--- config.mk ---
export PLATFORM = ihp-sg13g2
export DESIGN_NAME = uart_rx
export DESIGN_NICKNAME = d
export VERILOG_FILES = /design/src/rtl/uart_rx.sv
export SDC_FILE = /design/constraint.sdc
export NUM_CORES = 1
export LEC_CHECK = 0
export BUFFER_PORTS_ARGS = -buffer_cell sg13g2_buf_1
export CAP_MARGIN = 25
export CELL_PAD_IN_SITES_DETAIL_PLACEMENT = 0
export CELL_PAD_IN_SITES_GLOBAL_PLACEMENT = 1
export CORE_ASPECT_RATIO = 1.75
export CORE_UTILIZATION = 48
export CTS_BUF_LIST = sg13g2_buf_8
export DETAILED_ROUTE_END_ITERATION = 7
export GPL_TIMING_DRIVEN = 0
export PLACE_DENSITY = 0.86
export SETUP_SLACK_MARGIN = 0.15
export SKIP_LAST_GASP = 1
export SYNTH_ARGS = -nofsm -noshare
export SYNTH_HDL_FRONTEND = slang
export SYNTH_SLANG_ARGS = --single-unit
--- constraint.sdc ---
create_clock -name clk -period 1.4 [get_ports clk]
set_input_delay 0.14 -clock clk [delete_from_list [all_inputs] [get_ports clk]]
set_output_delay 0.14 -clock clk [all_outputs]
set_load 0.005 [all_outputs]
--- src/rtl/uart_rx.sv ---
// UART receiver: 7/8 data bits, optional odd parity, held byte with per-frame flags and IRQ pulse.
// Define UART_RX_MAJORITY_EN for 2-of-3 majority sampling around mid-bit (adds one cycle of latency).
`timescale 1ns/1ps
module uart_rx #(
  parameter int CLKS_PER_BIT = 434
) (
  input  logic       clk,
  input  logic       RST,
  input  logic       DATA_IN_Rx,
  input  logic       UART_BITS,
  input  logic       UART_PARITY,
  input  logic       UART_READ,
  output logic [7:0] DATA_OUT_Rx,
  output logic       DATA_READY,
  output logic       IRQ_Rx,
  output logic       PARITY_ERR,
  output logic       FRAME_ERR,
  output logic       OVERRUN
);

  localparam int CW = $clog2(CLKS_PER_BIT);
`ifdef UART_RX_MAJORITY_EN
  // One extra cycle so the decision lands at mid+1 with mid-1 and mid in history.
  localparam logic [CW-1:0] START_LOAD = CW'(CLKS_PER_BIT / 2);
`else
  localparam logic [CW-1:0] START_LOAD = CW'(CLKS_PER_BIT / 2 - 1);
`endif
  localparam logic [CW-1:0] BIT_LOAD = CW'(CLKS_PER_BIT - 1);

  typedef enum logic [2:0] {IDLE, START, DATA, PARITY, STOP} state_t;

  state_t        state;
  logic          sync0;
  logic          rx_s;
  logic          rx_d1;
  logic [CW-1:0] cnt;
  logic [2:0]    bit_idx;
  logic [7:0]    shreg;
  logic          bits8;
  logic          par_en;
  logic          par_acc;
  logic          par_bad;
  logic          tick;
  logic          sample;

`ifdef UART_RX_MAJORITY_EN
  logic rx_d2;

  always_ff @(posedge clk) begin
    if (RST) rx_d2 <= 1'b1;
    else     rx_d2 <= rx_d1;
  end

  always_comb begin
    sample = (rx_s & rx_d1) | (rx_s & rx_d2) | (rx_d1 & rx_d2);
  end
`else
  always_comb begin
    sample = rx_s;
  end
`endif

  always_comb begin
    tick = (cnt == '0);
  end

  always_ff @(posedge clk) begin
    if (RST) begin
      sync0 <= 1'b1;
      rx_s  <= 1'b1;
      rx_d1 <= 1'b1;
    end else begin
      sync0 <= DATA_IN_Rx;
      rx_s  <= sync0;
      rx_d1 <= rx_s;
    end
  end

  always_ff @(posedge clk) begin
    if (RST) begin
      state       <= IDLE;
      cnt         <= '0;
      bit_idx     <= '0;
      shreg       <= '0;
      bits8       <= 1'b0;
      par_en      <= 1'b0;
      par_acc     <= 1'b0;
      par_bad     <= 1'b0;
      DATA_OUT_Rx <= '0;
      DATA_READY  <= 1'b0;
      IRQ_Rx      <= 1'b0;
      PARITY_ERR  <= 1'b0;
      FRAME_ERR   <= 1'b0;
      OVERRUN     <= 1'b0;
    end else begin
      IRQ_Rx <= 1'b0;
      if (UART_READ && DATA_READY) begin
        DATA_READY <= 1'b0;
        PARITY_ERR <= 1'b0;
        FRAME_ERR  <= 1'b0;
        OVERRUN    <= 1'b0;
      end
      case (state)
        IDLE: begin
          // Edge-triggered start, so a line stuck low never retriggers.
          if (rx_d1 && !rx_s) begin
            cnt   <= START_LOAD;
            state <= START;
          end
        end
        START: begin
          if (tick) begin
            if (sample) begin
              state <= IDLE;
            end else begin
              bits8   <= UART_BITS;
              par_en  <= UART_PARITY;
              cnt     <= BIT_LOAD;
              bit_idx <= '0;
              shreg   <= '0;
              par_acc <= 1'b0;
              par_bad <= 1'b0;
              state   <= DATA;
            end
          end else begin
            cnt <= cnt - 1'b1;
          end
        end
        DATA: begin
          if (tick) begin
            shreg[bit_idx] <= sample;
            par_acc        <= par_acc ^ sample;
            cnt            <= BIT_LOAD;
            bit_idx        <= bit_idx + 3'd1;
            if (bit_idx == {2'b11, bits8}) state <= par_en ? PARITY : STOP;
          end else begin
            cnt <= cnt - 1'b1;
          end
        end
        PARITY: begin
          if (tick) begin
            par_bad <= ~(par_acc ^ sample);
            cnt     <= BIT_LOAD;
            state   <= STOP;
          end else begin
            cnt <= cnt - 1'b1;
          end
        end
        STOP: begin
          if (tick) begin
            state <= IDLE;
            if (!DATA_READY || UART_READ) begin
              DATA_OUT_Rx <= bits8 ? shreg : {1'b0, shreg[6:0]};
              DATA_READY  <= 1'b1;
              PARITY_ERR  <= par_bad;
              FRAME_ERR   <= ~sample;
              OVERRUN     <= 1'b0;
              IRQ_Rx      <= 1'b1;
            end else begin
              OVERRUN <= 1'b1;
            end
          end else begin
            cnt <= cnt - 1'b1;
          end
        end
        default: state <= IDLE;
      endcase
    end
  end

endmodule
[Word level (Yosys, flattened, before mapping)]
Cells that the tools add are included.
Word-level totals
  flip-flop bits (word level): 43
  bits in latches: 0
  memory bits (writable): 0
  bits in read-only memories: 0
  input port bits: 6
  word-level logic and storage cells: 109
  memories: 0
Operators by class
  add/subtract/negate cells: 2
  multiply operators: 0
  div/mod/pow operators: 0
  order comparisons: 2
  equality and inequality tests: 14
  shifts and indexed selects: 0
  muxes and demuxes: 50
  bitwise logic cells: 5
  reduce and logical (&&, ||, !) cells: 19
Operator list (count)
  2-to-1 mux 9 bit: 5
  one-hot mux 9 bit (4 select lines): 1
  2-to-1 mux 8 bit: 4
  2-to-1 mux 3 bit: 10
  2-to-1 mux 1 bit: 22
  != test 2 bit (second input constant): 8
  one-hot mux 8 bit (2 select lines): 1
  one-hot mux 3 bit (5 select lines): 1
  AND reduction 4 bit: 3
  logical NOT 9 bit: 1
  subtractor 9 x 1 -> 9 bit (second input constant): 1
  bitwise mux 8 bit: 1
  == test 3 x 2 -> 1 bit (second input constant): 2
  one-hot mux 3 bit (2 select lines): 1
  AND reduction 3 bit: 2
  AND reduction 6 bit: 1
  less-than comparator 3 x 4 -> 1 bit (second input constant): 1
  inverter 1 bit: 4
  one-hot mux 1 bit (2 select lines): 2
  nonzero test 2 bit: 2
  nonzero test 4 bit: 1
  adder 3 x 1 -> 3 bit (second input constant): 1
  demux 1 bit (select 3 bit): 1
  == test 3 x 1 -> 1 bit (second input constant): 1
  12 further kinds: 15

[Depth between registers and ports, before layout]
Gate-level depths: netlist of run 1.
  depth in word-level cells: 7
  depth in mapped cells: 7
  gate-level depth less buffers: 5

[Worst setup path after synthesis of run 1]
No wires, ideal clock.
  kind: register -> register
  start: register cnt[0]
  end: register cnt[8]
  library setup time: 0.124 ns
  data arrival time: 1.182 ns
  required time: 1.276 ns
  slack: 0.094 ns
  cell stages (with the launch flop): 8
  path buffers: 2
  period minus slack after synthesis: 1.306 ns
  cell sequence: dfrbpq_1 -> buf_8 -> or4_1 -> nor4_2 -> buf_2 -> a21oi_1 -> a221oi_1 -> nor2_1
Between the ends
  longest elaborated chain between the ends: 3
RTL lines
  start, declared: RTL line 36  | logic [CW-1:0] cnt;
  start signal, assigned: RTL line 126  | cnt <= cnt - 1'b1;
  start signal, assigned: RTL line 137  | cnt <= cnt - 1'b1;
  start signal, assigned: RTL line 146  | cnt <= cnt - 1'b1;
  subtractor 9 x 1 -> 9 bit or logical NOT 9 bit (tied branches)
  2-to-1 mux 9 bit, or another cell as far along: RTL line 112  | if (tick) begin
  one-hot mux 9 bit (4 select lines) or AND reduction 4 bit (tied branches)
Parallel ways exist; a longest one is shown, timed or not. The select of a mux whose other input is x is not followed.
A chain may end at the register's enable or synchronous reset.

[Worst setup path in the final report of run 1]
  start: register cnt[0]
  end: register par_acc
Between the ends
  longest elaborated chain between the ends: 3
RTL lines
  logical NOT 9 bit (*): RTL line 64  | tick = (cnt == '0);
  != test 2 bit (no source line)
  AND reduction 4 bit (no source line) (*)
  end signal, assigned: RTL line 132  | par_acc <= par_acc ^ sample;
  end, declared: RTL line 41  | logic par_acc;
Mark *: on every way between the ends. The rest lies on a longest branch, timed or not.

==> impl_metrics.env, run 1 <==
export IMPL_taps=0
export IMPL_grt_pass1_vias=2160
export IMPL_synth_comb_area_leader="simple AND/OR/NAND/NOR gates"
export IMPL_critPathSlowestCell="dfrbpq_2"
export IMPL_critPathBufInv=5
export IMPL_io_buffers=17
export IMPL_hold_depth=2
export IMPL_drive_gt1_share_pct=17.27
export IMPL_grt_total_usage_pct=7.577
export IMPL_grt_antenna_before_repair=0
export IMPL_hpwlAfterDp_mm=6.286
export IMPL_rsz0062_at_grt="true"
export IMPL_drv_fanout=0
export IMPL_start_util_pct=49.51
export IMPL_place_congestion=0.4499
export IMPL_worstPathRequired_ns=1.44
export IMPL_hold_viol=0
export IMPL_grt_use_metal4_pct=0.3296
export IMPL_die_h_um=159.1
export IMPL_die_area_mm2=0.01685
export IMPL_clock_latency_ns=0.17
export IMPL_synthMuxAreaShare_pct=0.8587
export IMPL_holdPathEnd="sync0$_SDFF_PP1_"
export IMPL_status="complete, but fails checks"
export IMPL_dpl_instance_area_mm2=0.004774
export IMPL_via_per_inst=5.874
export IMPL_drv_cap=0
export IMPL_slew_headroom_pct=89.09
export IMPL_rr_endpoint="par_acc$_SDFFE_PP0P_"
export IMPL_worstHoldStart="DATA_IN_Rx"
export IMPL_p_per_area_mw_per_mm2=821.1
export IMPL_final_core_util_pct=65.22
export IMPL_postSynthCellCount=276
export IMPL_fin_crit_ns=1.482
export IMPL_vias=2279
export IMPL_violations="negative setup slack"
export IMPL_netlist_area_mm2=0.004226
export IMPL_stdcell_count=388
export IMPL_gr_total_overflow=0
export IMPL_drt_iter0_markers=180
export IMPL_rows=32
export IMPL_root_buffer="buf_8"
export IMPL_worst_setup_path_end_kind="flip-flop"
export IMPL_use_metal3_pct=8.801
export IMPL_p_total_mw=4.571
export IMPL_final_cell_mix="buf_1 (53), tiehi (43), dfrbpq_1 (42)"
export IMPL_synth_area_per_cell_um2=15.31
export IMPL_finalSetupViolations=14
export IMPL_postRouteAntennaNets=0
export IMPL_drt_total_wl_mm=8.830
export IMPL_rrSetupSlack_ns=-0.08
export IMPL_die_x_um=105.9
export IMPL_grt_busiest_layer="Metal2"
export IMPL_max_stage_delay_ns=0.19
export IMPL_worstReg2RegStart="cnt[0]$_SDFFE_PP0P_"
export IMPL_cts_max_level=3
export IMPL_drv_slew=0
export IMPL_ir_drop_uv=15070
export IMPL_dr_wl_metal3_mm=2.751
export IMPL_cts_tree="built"
export IMPL_use_metal2_pct=22.58
export IMPL_finalClockSkew_ns=0.001450
export IMPL_postCtsHoldBufs=0
export IMPL_fmax_mhz=674.9
export IMPL_path_clk_slew_ns=0.03
export IMPL_timing_setup_tns_ns=-0.4011
export IMPL_numCtsBuffers=9
export IMPL_worst_slew_pin_slew_ns=0.2735
export IMPL_coreArea_mm2=0.008535
export IMPL_arrival_ns=1.52
export IMPL_num_antenna_cells=0
export IMPL_avgRoutedWirePerCell_um=22.76
export IMPL_ys_seq_area_share_pct=49.85
export IMPL_crit_chain="buf_8, buf_16, or4_1, nor4_2, buf_2, nand3_1, buf_2, buf_8, o21ai_1, a21oi_1"
export IMPL_setup_worst_path_start_class="flip-flop"
export IMPL_area_delta_synth_final_pct=31.73
export IMPL_synth_ff_latch_count=43
export IMPL_clock_sinks=43
export IMPL_grt_max_degree=9
export IMPL_synthXorXnorAreaFrac_pct=1.030
export IMPL_layout_commonest_cell="buf_1"
export IMPL_drt_first_pass_iters=4
export IMPL_crit_type="flip-flop to flip-flop"
export IMPL_num_io_pins=19
export IMPL_design_area_mm2=0.005567
export IMPL_leakagePower_nw=216.2
export IMPL_wl_metal2_mm=5.314
export IMPL_hold_class="input port to flip-flop"
export IMPL_crit_fanout=6
export IMPL_dp_cells=350
export IMPL_yosys_warnings=1
export IMPL_fin_ws_ns=-0.08165
export IMPL_rr_worst_depth=10
export IMPL_period_share_pct=105.8
export IMPL_metal4_length_um=753
export IMPL_critPathTopFamily="buffers and inverters"
export IMPL_synthSimpleGateAreaFrac_pct=24.22
export IMPL_synth_compound_area_share_pct=18.63
export IMPL_route_detailed_drc=0
export IMPL_synthFlopType="dfrbpq_1"
export IMPL_grt_pass1_wl_mm=13.92
export IMPL_layout_nets=391
export IMPL_yosysUniqueCellTypes=30
export IMPL_clockBufferDepth=2
export IMPL_fillers=445
sequential cells by signal, summed over array words and instances (netlist names), 3 cells and up:
register     count
shreg            8
DATA_OUT_Rx      8
cnt              9
bit_idx          3
state            3
area by class of cell:
type	count	area (µm²)	share of cell area, %
plain buffers	19	183.3	3.292
clock inverters	5	27.22	0.4889
clock buffers	9	212.3	3.814
inverters	10	54.43	0.9778
multi-input cells	203	2047	36.77
repair buffers	56	622.3	11.18
flip-flops and latches	43	2108	37.87
tie cells	43	312.1	5.606
cell families after synthesis:
kind of cell	Yosys count
xor+xnor	3
other cells	1
mux	2
flops	43
buf+inv	29
compound gates	82
simple gates	116
Yosys cell counts (all sizes together), types with 4 or more instances:
library cell  count  area share [%]
inv              10             1.3
nor2b             5             1.1
and3              4             1.2
a21oi            48              10
nand3            12             2.6
nor2             19             3.3
nand2            36             6.2
o21ai            24             5.2
or2               6             1.3
or3               4             1.2
a221oi            5             1.7
dfrbpq           43              50
buf              19             4.0
nand2b            4            0.86
nor3             11             2.4
a21o              4             1.2
and2              5             1.1
metrics by stage:
| stage | hold WS, ns | worst slack [ns] |
|---|---|---|
| 2_1_floorplan | 0.2452 | 0.1672 |
| 4_1_cts | 0.1257 | -0.1241 |
| 3_5_place_dp | 0.2767 | -0.4712 |
| 5_1_grt | 0.1164 | -0.1835 |
| 3_3_place_gp | 0.2706 | -0.1873 |
| 6_report | 0.1340 | -0.08165 |
worst register-to-register path, delay by kind of cell, from the launching register on:
kind | cells | stage delay [ns]
AO/OA/AOI/OAI | 2 | 0.26
buffers and inverters | 5 | 0.50
flip-flops | 1 | 0.19
AND/OR/NAND/NOR | 3 | 0.40
repair_timing:
action | CTS | global route
hold endpoints to repair | 0 | 0
pin swaps | 35 | 19
gates resized for setup | 48 | 18
setup buffers | 18 | 6
endpoints found under the setup margin | 40 | 40
routing by layer:
layer	up-vias	share of wire [%]
Metal5	-	0.14
Metal2	999	60
Metal3	105	31
Metal4	3	8.5
Metal1	1172	-
worst max-delay path by stage:
stage	start	to	slack (ns)	cells after the start
6_report	cnt[0]$_SDFFE_PP0P_	par_acc$_SDFFE_PP0P_	-0.08	10
5_1_grt	cnt[0]$_SDFFE_PP0P_	par_acc$_SDFFE_PP0P_	-0.18	10
4_1_cts	cnt[0]$_SDFFE_PP0P_	shreg[2]$_SDFFE_PP0P_	-0.12	12
3_5_place_dp	cnt[0]$_SDFFE_PP0P_	cnt[8]$_SDFFE_PP0P_	-0.47	9
3_3_place_gp	cnt[1]$_SDFFE_PP0P_	cnt[8]$_SDFFE_PP0P_	-0.19	6
2_1_floorplan	cnt[1]$_SDFFE_PP0P_	cnt[8]$_SDFFE_PP0P_	0.17	6
where the power goes:
group | switching, mW | internal [mW]
logic | 0.902 | 0.877
clock network | 0.331 | 0.483
registers | 0.106 | 1.87
Note: power is estimated with default switching activity, not from simulation.
==> run 2: changes to the inputs <==
Settings changed: PLACE_DENSITY 0.86 to unset, PLACE_DENSITY_LB_ADDON set to 0.2.
==> run 2 against run 1 <==
  * The run still ends with negative setup slack unresolved
  * Sequential power barely moved
  * Total power rose by 8.6%
  * Sequential cell count did not move
  * Cell count rose by 2.8%
  * Wire length rose by 2.2%
  * Largest power group is now combinational logic
==> impl_metrics.env, run 2 (synthesis gave the netlist of run 1 again) <==
export IMPL_ir_drop_uv=3825
export IMPL_die_area_mm2=0.01685
export IMPL_start_util_pct=49.51
export IMPL_rrSetupSlack_ns=-0.04
export IMPL_multi_input_area_mm2=0.001978
export IMPL_postRouteAntennaNets=0
export IMPL_drt_iter0_markers=182
export IMPL_route_detailed_drc=0
export IMPL_period_share_pct=102.7
export IMPL_drv_fanout=0
export IMPL_drv_cap=0
export IMPL_finalSetupViolations=7
export IMPL_layout_commonest_cell="buf_1"
export IMPL_fin_crit_ns=1.438
export IMPL_max_stage_delay_ns=0.19
export IMPL_status="complete, but fails checks"
export IMPL_drive_gt1_share_pct=11.78
export IMPL_drt_total_wl_mm=9.020
export IMPL_critPathTopFamily="buffers and inverters"
export IMPL_avgRoutedWirePerCell_um=22.61
export IMPL_vias=2418
export IMPL_p_per_area_mw_per_mm2=883.3
export IMPL_largest_register="cnt"
export IMPL_clockBufferDepth=2
export IMPL_num_io_pins=19
export IMPL_violations="negative setup slack"
export IMPL_timing_setup_tns_ns=-0.1399
export IMPL_drt_first_pass_iters=4
export IMPL_wl_metal2_mm=5.525
export IMPL_die_h_um=159.1
export IMPL_stdcell_count=399
export IMPL_path_clk_slew_ns=0.03
export IMPL_finalClockSkew_ns=0.002520
export IMPL_critPathSlowestCell="dfrbpq_2"
export IMPL_fin_ws_ns=-0.03765
export IMPL_area_delta_synth_final_pct=32.98
export IMPL_drv_slew=0
export IMPL_grt_total_usage_pct=7.749
export IMPL_worst_setup_path_end_kind="flip-flop"
export IMPL_fmax_mhz=695.6
export IMPL_hpwlAfterDp_mm=6.347
export IMPL_io_buffers=17
export IMPL_rows=32
export IMPL_cp_common_cell="buf_8"
export IMPL_dr_wl_metal3_mm=2.909
export IMPL_grt_antenna_before_repair=0
export IMPL_grt_pass1_wl_mm=14.07
export IMPL_die_x_um=105.9
export IMPL_worst_slew_pin_slew_ns=0.2834
export IMPL_crit_fanout=8
export IMPL_crit_type="flip-flop to flip-flop"
export IMPL_hold_viol=0
export IMPL_seqCellArea_mm2=0.002108
export IMPL_crit_chain="buf_8, buf_16, or4_1, nor4_2, buf_2, buf_8, and3_1, buf_2, buf_8, buf_1, nand2_2, a21oi_2"
export IMPL_clock_latency_ns=0.17
export IMPL_worstPathRequired_ns=1.44
export IMPL_coreArea_mm2=0.008535
export IMPL_layout_nets=402
export IMPL_via_per_inst=6.060
export IMPL_grt_pass1_vias=2110
export IMPL_numCtsBuffers=9
export IMPL_critPathBufInv=7
export IMPL_setup_worst_path_start_class="flip-flop"
export IMPL_cts_tree="built"
export IMPL_rsz0062_at_grt="true"
export IMPL_postCtsHoldBufs=0
export IMPL_hold_class="input port to flip-flop"
export IMPL_grt_max_degree=9
export IMPL_gr_total_overflow=0
export IMPL_root_buffer="buf_8"
export IMPL_final_cell_mix="buf_1 (66), tiehi (43), a21oi_1 (43)"
export IMPL_num_antenna_cells=0
export IMPL_place_congestion=0.4355
export IMPL_top_regs="cnt (9), DATA_OUT_Rx (8), shreg (8)"
export IMPL_fillers=445
export IMPL_largest_register_ffs=9
export IMPL_dp_cells=350
export IMPL_taps=0
export IMPL_metal4_length_um=585
export IMPL_leakagePower_nw=212.4
export IMPL_hold_slack_ns=0.1318
export IMPL_clock_sinks=43
export IMPL_cts_max_level=3
export IMPL_arrival_ns=1.48
export IMPL_slew_headroom_pct=88.70
## run 2: changes by cell type in the layout (fill, tap and decap cells not counted), sizes merged
cell and change:
buf +11
## run 2: report_power, final
group,internal (mW),switching (mW)
combinational,1.16,1.01
sequential,1.87,0.107
clock,0.483,0.331
total,3.51,1.45
## run 2: timing repair
item                                   in CTS  in global routing
setup endpoints to repair                  40                 40
endpoints found under the hold margin       0                  0
setup buffers                              17                 18
resized for setup                          38                 10
pin swaps                                  46                 23
## run 2: worst paths after layout
path                                     startpoint  depth (start not counted)                     endpoint
worst max-delay path            cnt[0]$_SDFFE_PP0P_                         12  DATA_OUT_Rx[6]$_SDFFE_PP0P_
worst min-delay path                     DATA_IN_Rx                          2             sync0$_SDFF_PP1_
worst max register to register  cnt[0]$_SDFFE_PP0P_                         12  DATA_OUT_Rx[6]$_SDFFE_PP0P_
worst min register to register     sync0$_SDFF_PP1_                          1              rx_s$_SDFF_PP1_
## run 2: area by class of cell
cell class,instances,share of cell area (%)
plain buffers,19,3.649
tie cells,43,5.554
inverters,10,0.9687
clock buffers,9,3.778
multi-input cells,203,35.20
flip-flops and latches,43,37.52
clock inverters,5,0.4843
repair buffers,67,12.85
## run 2: metal layers
layer,vias to the layer above,global-route usage [%],share of wire (%)
Metal1,1195,-,-
Metal2,1114,23.15,61
Metal3,109,8.889,32
Metal4,0,0.4120,6.5
Metal5,-,0,0
## run 2: stage by stage
stage	utilization [%]	power, mW	worst slack (ns)	area, µm²
after floorplan	-	2.891	0.1672	4541
after global placement	54.66	3.174	-0.2007	4665
after detailed placement	55.93	3.215	-0.4949	4774
after CTS	63.14	4.540	-0.1142	5389
after global routing	65.84	5.224	-0.1265	5619
final	65.84	4.964	-0.03765	5619
==> run 3: changes to the inputs <==
Settings changed: CAP_MARGIN 25 to 20.
Clock period 1.4 ns to 1.5 ns, I/O delays scaled along.
==> run 3 against run 2 <==
  * Clock power is 7.4% lower
  * Largest power group is now sequential cells
  * First-iteration DRC count shrank 3.3%
  * The run now ends clean
  * Critical path type unchanged
  * Worst setup slack better by 0.12 ns
==> impl_metrics.env, run 3 (synthesis gave the netlist of run 1 again) <==
export IMPL_status="complete, no violations"
export IMPL_crit_type="flip-flop to flip-flop"
export IMPL_via_per_inst=5.916
export IMPL_drv_fanout=0
export IMPL_cts_max_level=3
export IMPL_worst_slew_pin_slew_ns=0.2935
export IMPL_clock_sinks=43
export IMPL_drt_first_pass_iters=4
export IMPL_hold_slack_ns=0.1404
export IMPL_setup_worst_path_start_class="flip-flop"
export IMPL_root_buffer="buf_8"
export IMPL_p_clk_share_pct=17.8
export IMPL_fin_crit_ns=1.415
export IMPL_rsz0062_at_grt="true"
export IMPL_grt_total_usage_pct=7.749
export IMPL_die_x_um=105.9
export IMPL_switching_power_mw=1.256
export IMPL_die_h_um=159.1
export IMPL_postRouteAntennaNets=0
export IMPL_pwr_share_comb_pct=38.8
export IMPL_numCtsBuffers=9
export IMPL_ir_drop_uv=6033
export IMPL_grt_pass1_wl_mm=13.96
export IMPL_hold_viol=0
export IMPL_drt_total_wl_mm=8.998
export IMPL_taps=0
export IMPL_p_per_area_mw_per_mm2=773.1
export IMPL_internal_power_mw=2.994
export IMPL_p_total_mw=4.250
export IMPL_period_share_pct=94.34
export IMPL_rr_worst_depth=12
export IMPL_largest_register_ffs=9
export IMPL_crit_fanout=3
export IMPL_finalSetupViolations=0
export IMPL_drt_iter0_markers=176
export IMPL_drive_gt1_share_pct=11.96
export IMPL_num_io_pins=19
export IMPL_grt_max_degree=9
export IMPL_fmax_mhz=706.7
export IMPL_fillers=453
export IMPL_clockBufferDepth=2
export IMPL_die_area_mm2=0.01685
export IMPL_cts_tree="built"
export IMPL_worst_setup_path_end_kind="flip-flop"
export IMPL_route_detailed_drc=0
export IMPL_grt_antenna_before_repair=0
export IMPL_hpwlAfterDp_mm=6.537
export IMPL_avgRoutedWirePerCell_um=22.90
export IMPL_arrival_ns=1.46
export IMPL_layout_commonest_cell="buf_1"
export IMPL_vias=2325
export IMPL_path_clk_slew_ns=0.03
export IMPL_num_antenna_cells=0
export IMPL_final_cell_mix="buf_1 (62), dfrbpq_1 (43), tiehi (43)"
export IMPL_hold_class="input port to flip-flop"
export IMPL_start_util_pct=49.51
export IMPL_gr_total_overflow=0
export IMPL_drv_slew=0
export IMPL_clock_latency_ns=0.17
export IMPL_area_delta_synth_final_pct=30.10
export IMPL_slew_headroom_pct=88.30
export IMPL_seqPwrFrac_pct=43.4
export IMPL_grt_pass1_vias=2139
export IMPL_hold_depth=2
export IMPL_place_congestion=0.4459
export IMPL_finalClockSkew_ns=0.002442
export IMPL_largest_register="cnt"
export IMPL_top_regs="cnt (9), DATA_OUT_Rx (8), shreg (8)"
export IMPL_coreArea_mm2=0.008535
export IMPL_p_sw_share_pct=29.56
export IMPL_drv_cap=0
export IMPL_leakagePower_nw=217.6
export IMPL_worstPathRequired_ns=1.55
export IMPL_layout_nets=396
export IMPL_io_buffers=17
export IMPL_rows=32
-- run 3: changes by cell type in the layout (fill, tap and decap cells not counted), sizes merged --
cell,change
buf,-6
-- run 3: per-layer routing --
metal   vias up  track usage, %  wire length, µm
Metal1     1191               -                -
Metal2     1011           23.04             5239
Metal3      123           8.801             2861
Metal4        0          0.6317              896
Metal5        -               0                0
-- run 3: timing repair --
| item | 4_1_cts | 5_1_grt |
|---|---|---|
| pin swaps | 24 | 19 |
| hold buffers | 0 | 0 |
| resized for setup | 26 | 21 |
| endpoints found under the setup margin | 40 | 38 |
| setup buffers | 14 | 15 |
| cloned | 0 | 0 |
-- run 3: through the flow --
| stage | setup TNS, ns | utilization, % | worst slack, ns | instance area [µm²] | instances |
|---|---|---|---|---|---|
| final | 0 | 64.41 | 0.08494 | 5498 | 393 |
| after global routing | -0.02744 | 64.41 | -0.008696 | 5498 | 393 |
| after CTS | 0 | 61.80 | 0.07511 | 5274 | 378 |
| after detailed placement | -10.03 | 55.80 | -0.4271 | 4763 | 350 |
| after global placement | -2.876 | 54.53 | -0.1746 | 4654 | 335 |
| after floorplan | 0 | - | 0.1938 | 4531 | 318 |
-- run 3: area by class of cell --
type                       count  area [µm²]  area share (%)
multi-input combinational    203        1985           36.11
clock inverter                 5       27.22          0.4950
sequential                    43        2107           38.32
buffer                        19       183.3           3.333
tie                           43       312.1           5.677
timing repair buffer          61       616.9           11.22
clock buffer                   9       212.3           3.861
inverter                      10       54.43          0.9901
-- run 3: critical path: stages (launching register included) --
cell	delay (ns)
dfrbpq_1	0.18
buf_8	0.08
buf_16	0.07
or4_1	0.19
nor4_2	0.10
buf_2	0.13
buf_8	0.08
buf_2	0.07
buf_8	0.07
nand3_1	0.08
buf_1	0.09
o21ai_1	0.08
a21oi_1	0.07
-- run 3: worst paths after layout --
path | endpoint | from | slack [ns]
setup / recovery | par_bad$_SDFFE_PP0P_ | cnt[0]$_SDFFE_PP0P_ | 0.08
hold / removal | sync0$_SDFF_PP1_ | DATA_IN_Rx | 0.14
setup reg to reg | par_bad$_SDFFE_PP0P_ | cnt[0]$_SDFFE_PP0P_ | 0.08
hold reg to reg | rx_s$_SDFF_PP1_ | sync0$_SDFF_PP1_ | 0.28
-- run 3: power by group through the flow --
stage | Sequential, mW | Combinational [mW] | Clock [mW]
final | 1.84 | 1.65 | 0.754
after global routing | 1.86 | 1.79 | 0.818
after CTS | 1.84 | 1.41 | 0.774
after detailed placement | 1.85 | 1.15 | 0
after global placement | 1.85 | 1.11 | 0
after floorplan | 1.82 | 0.865 | 0
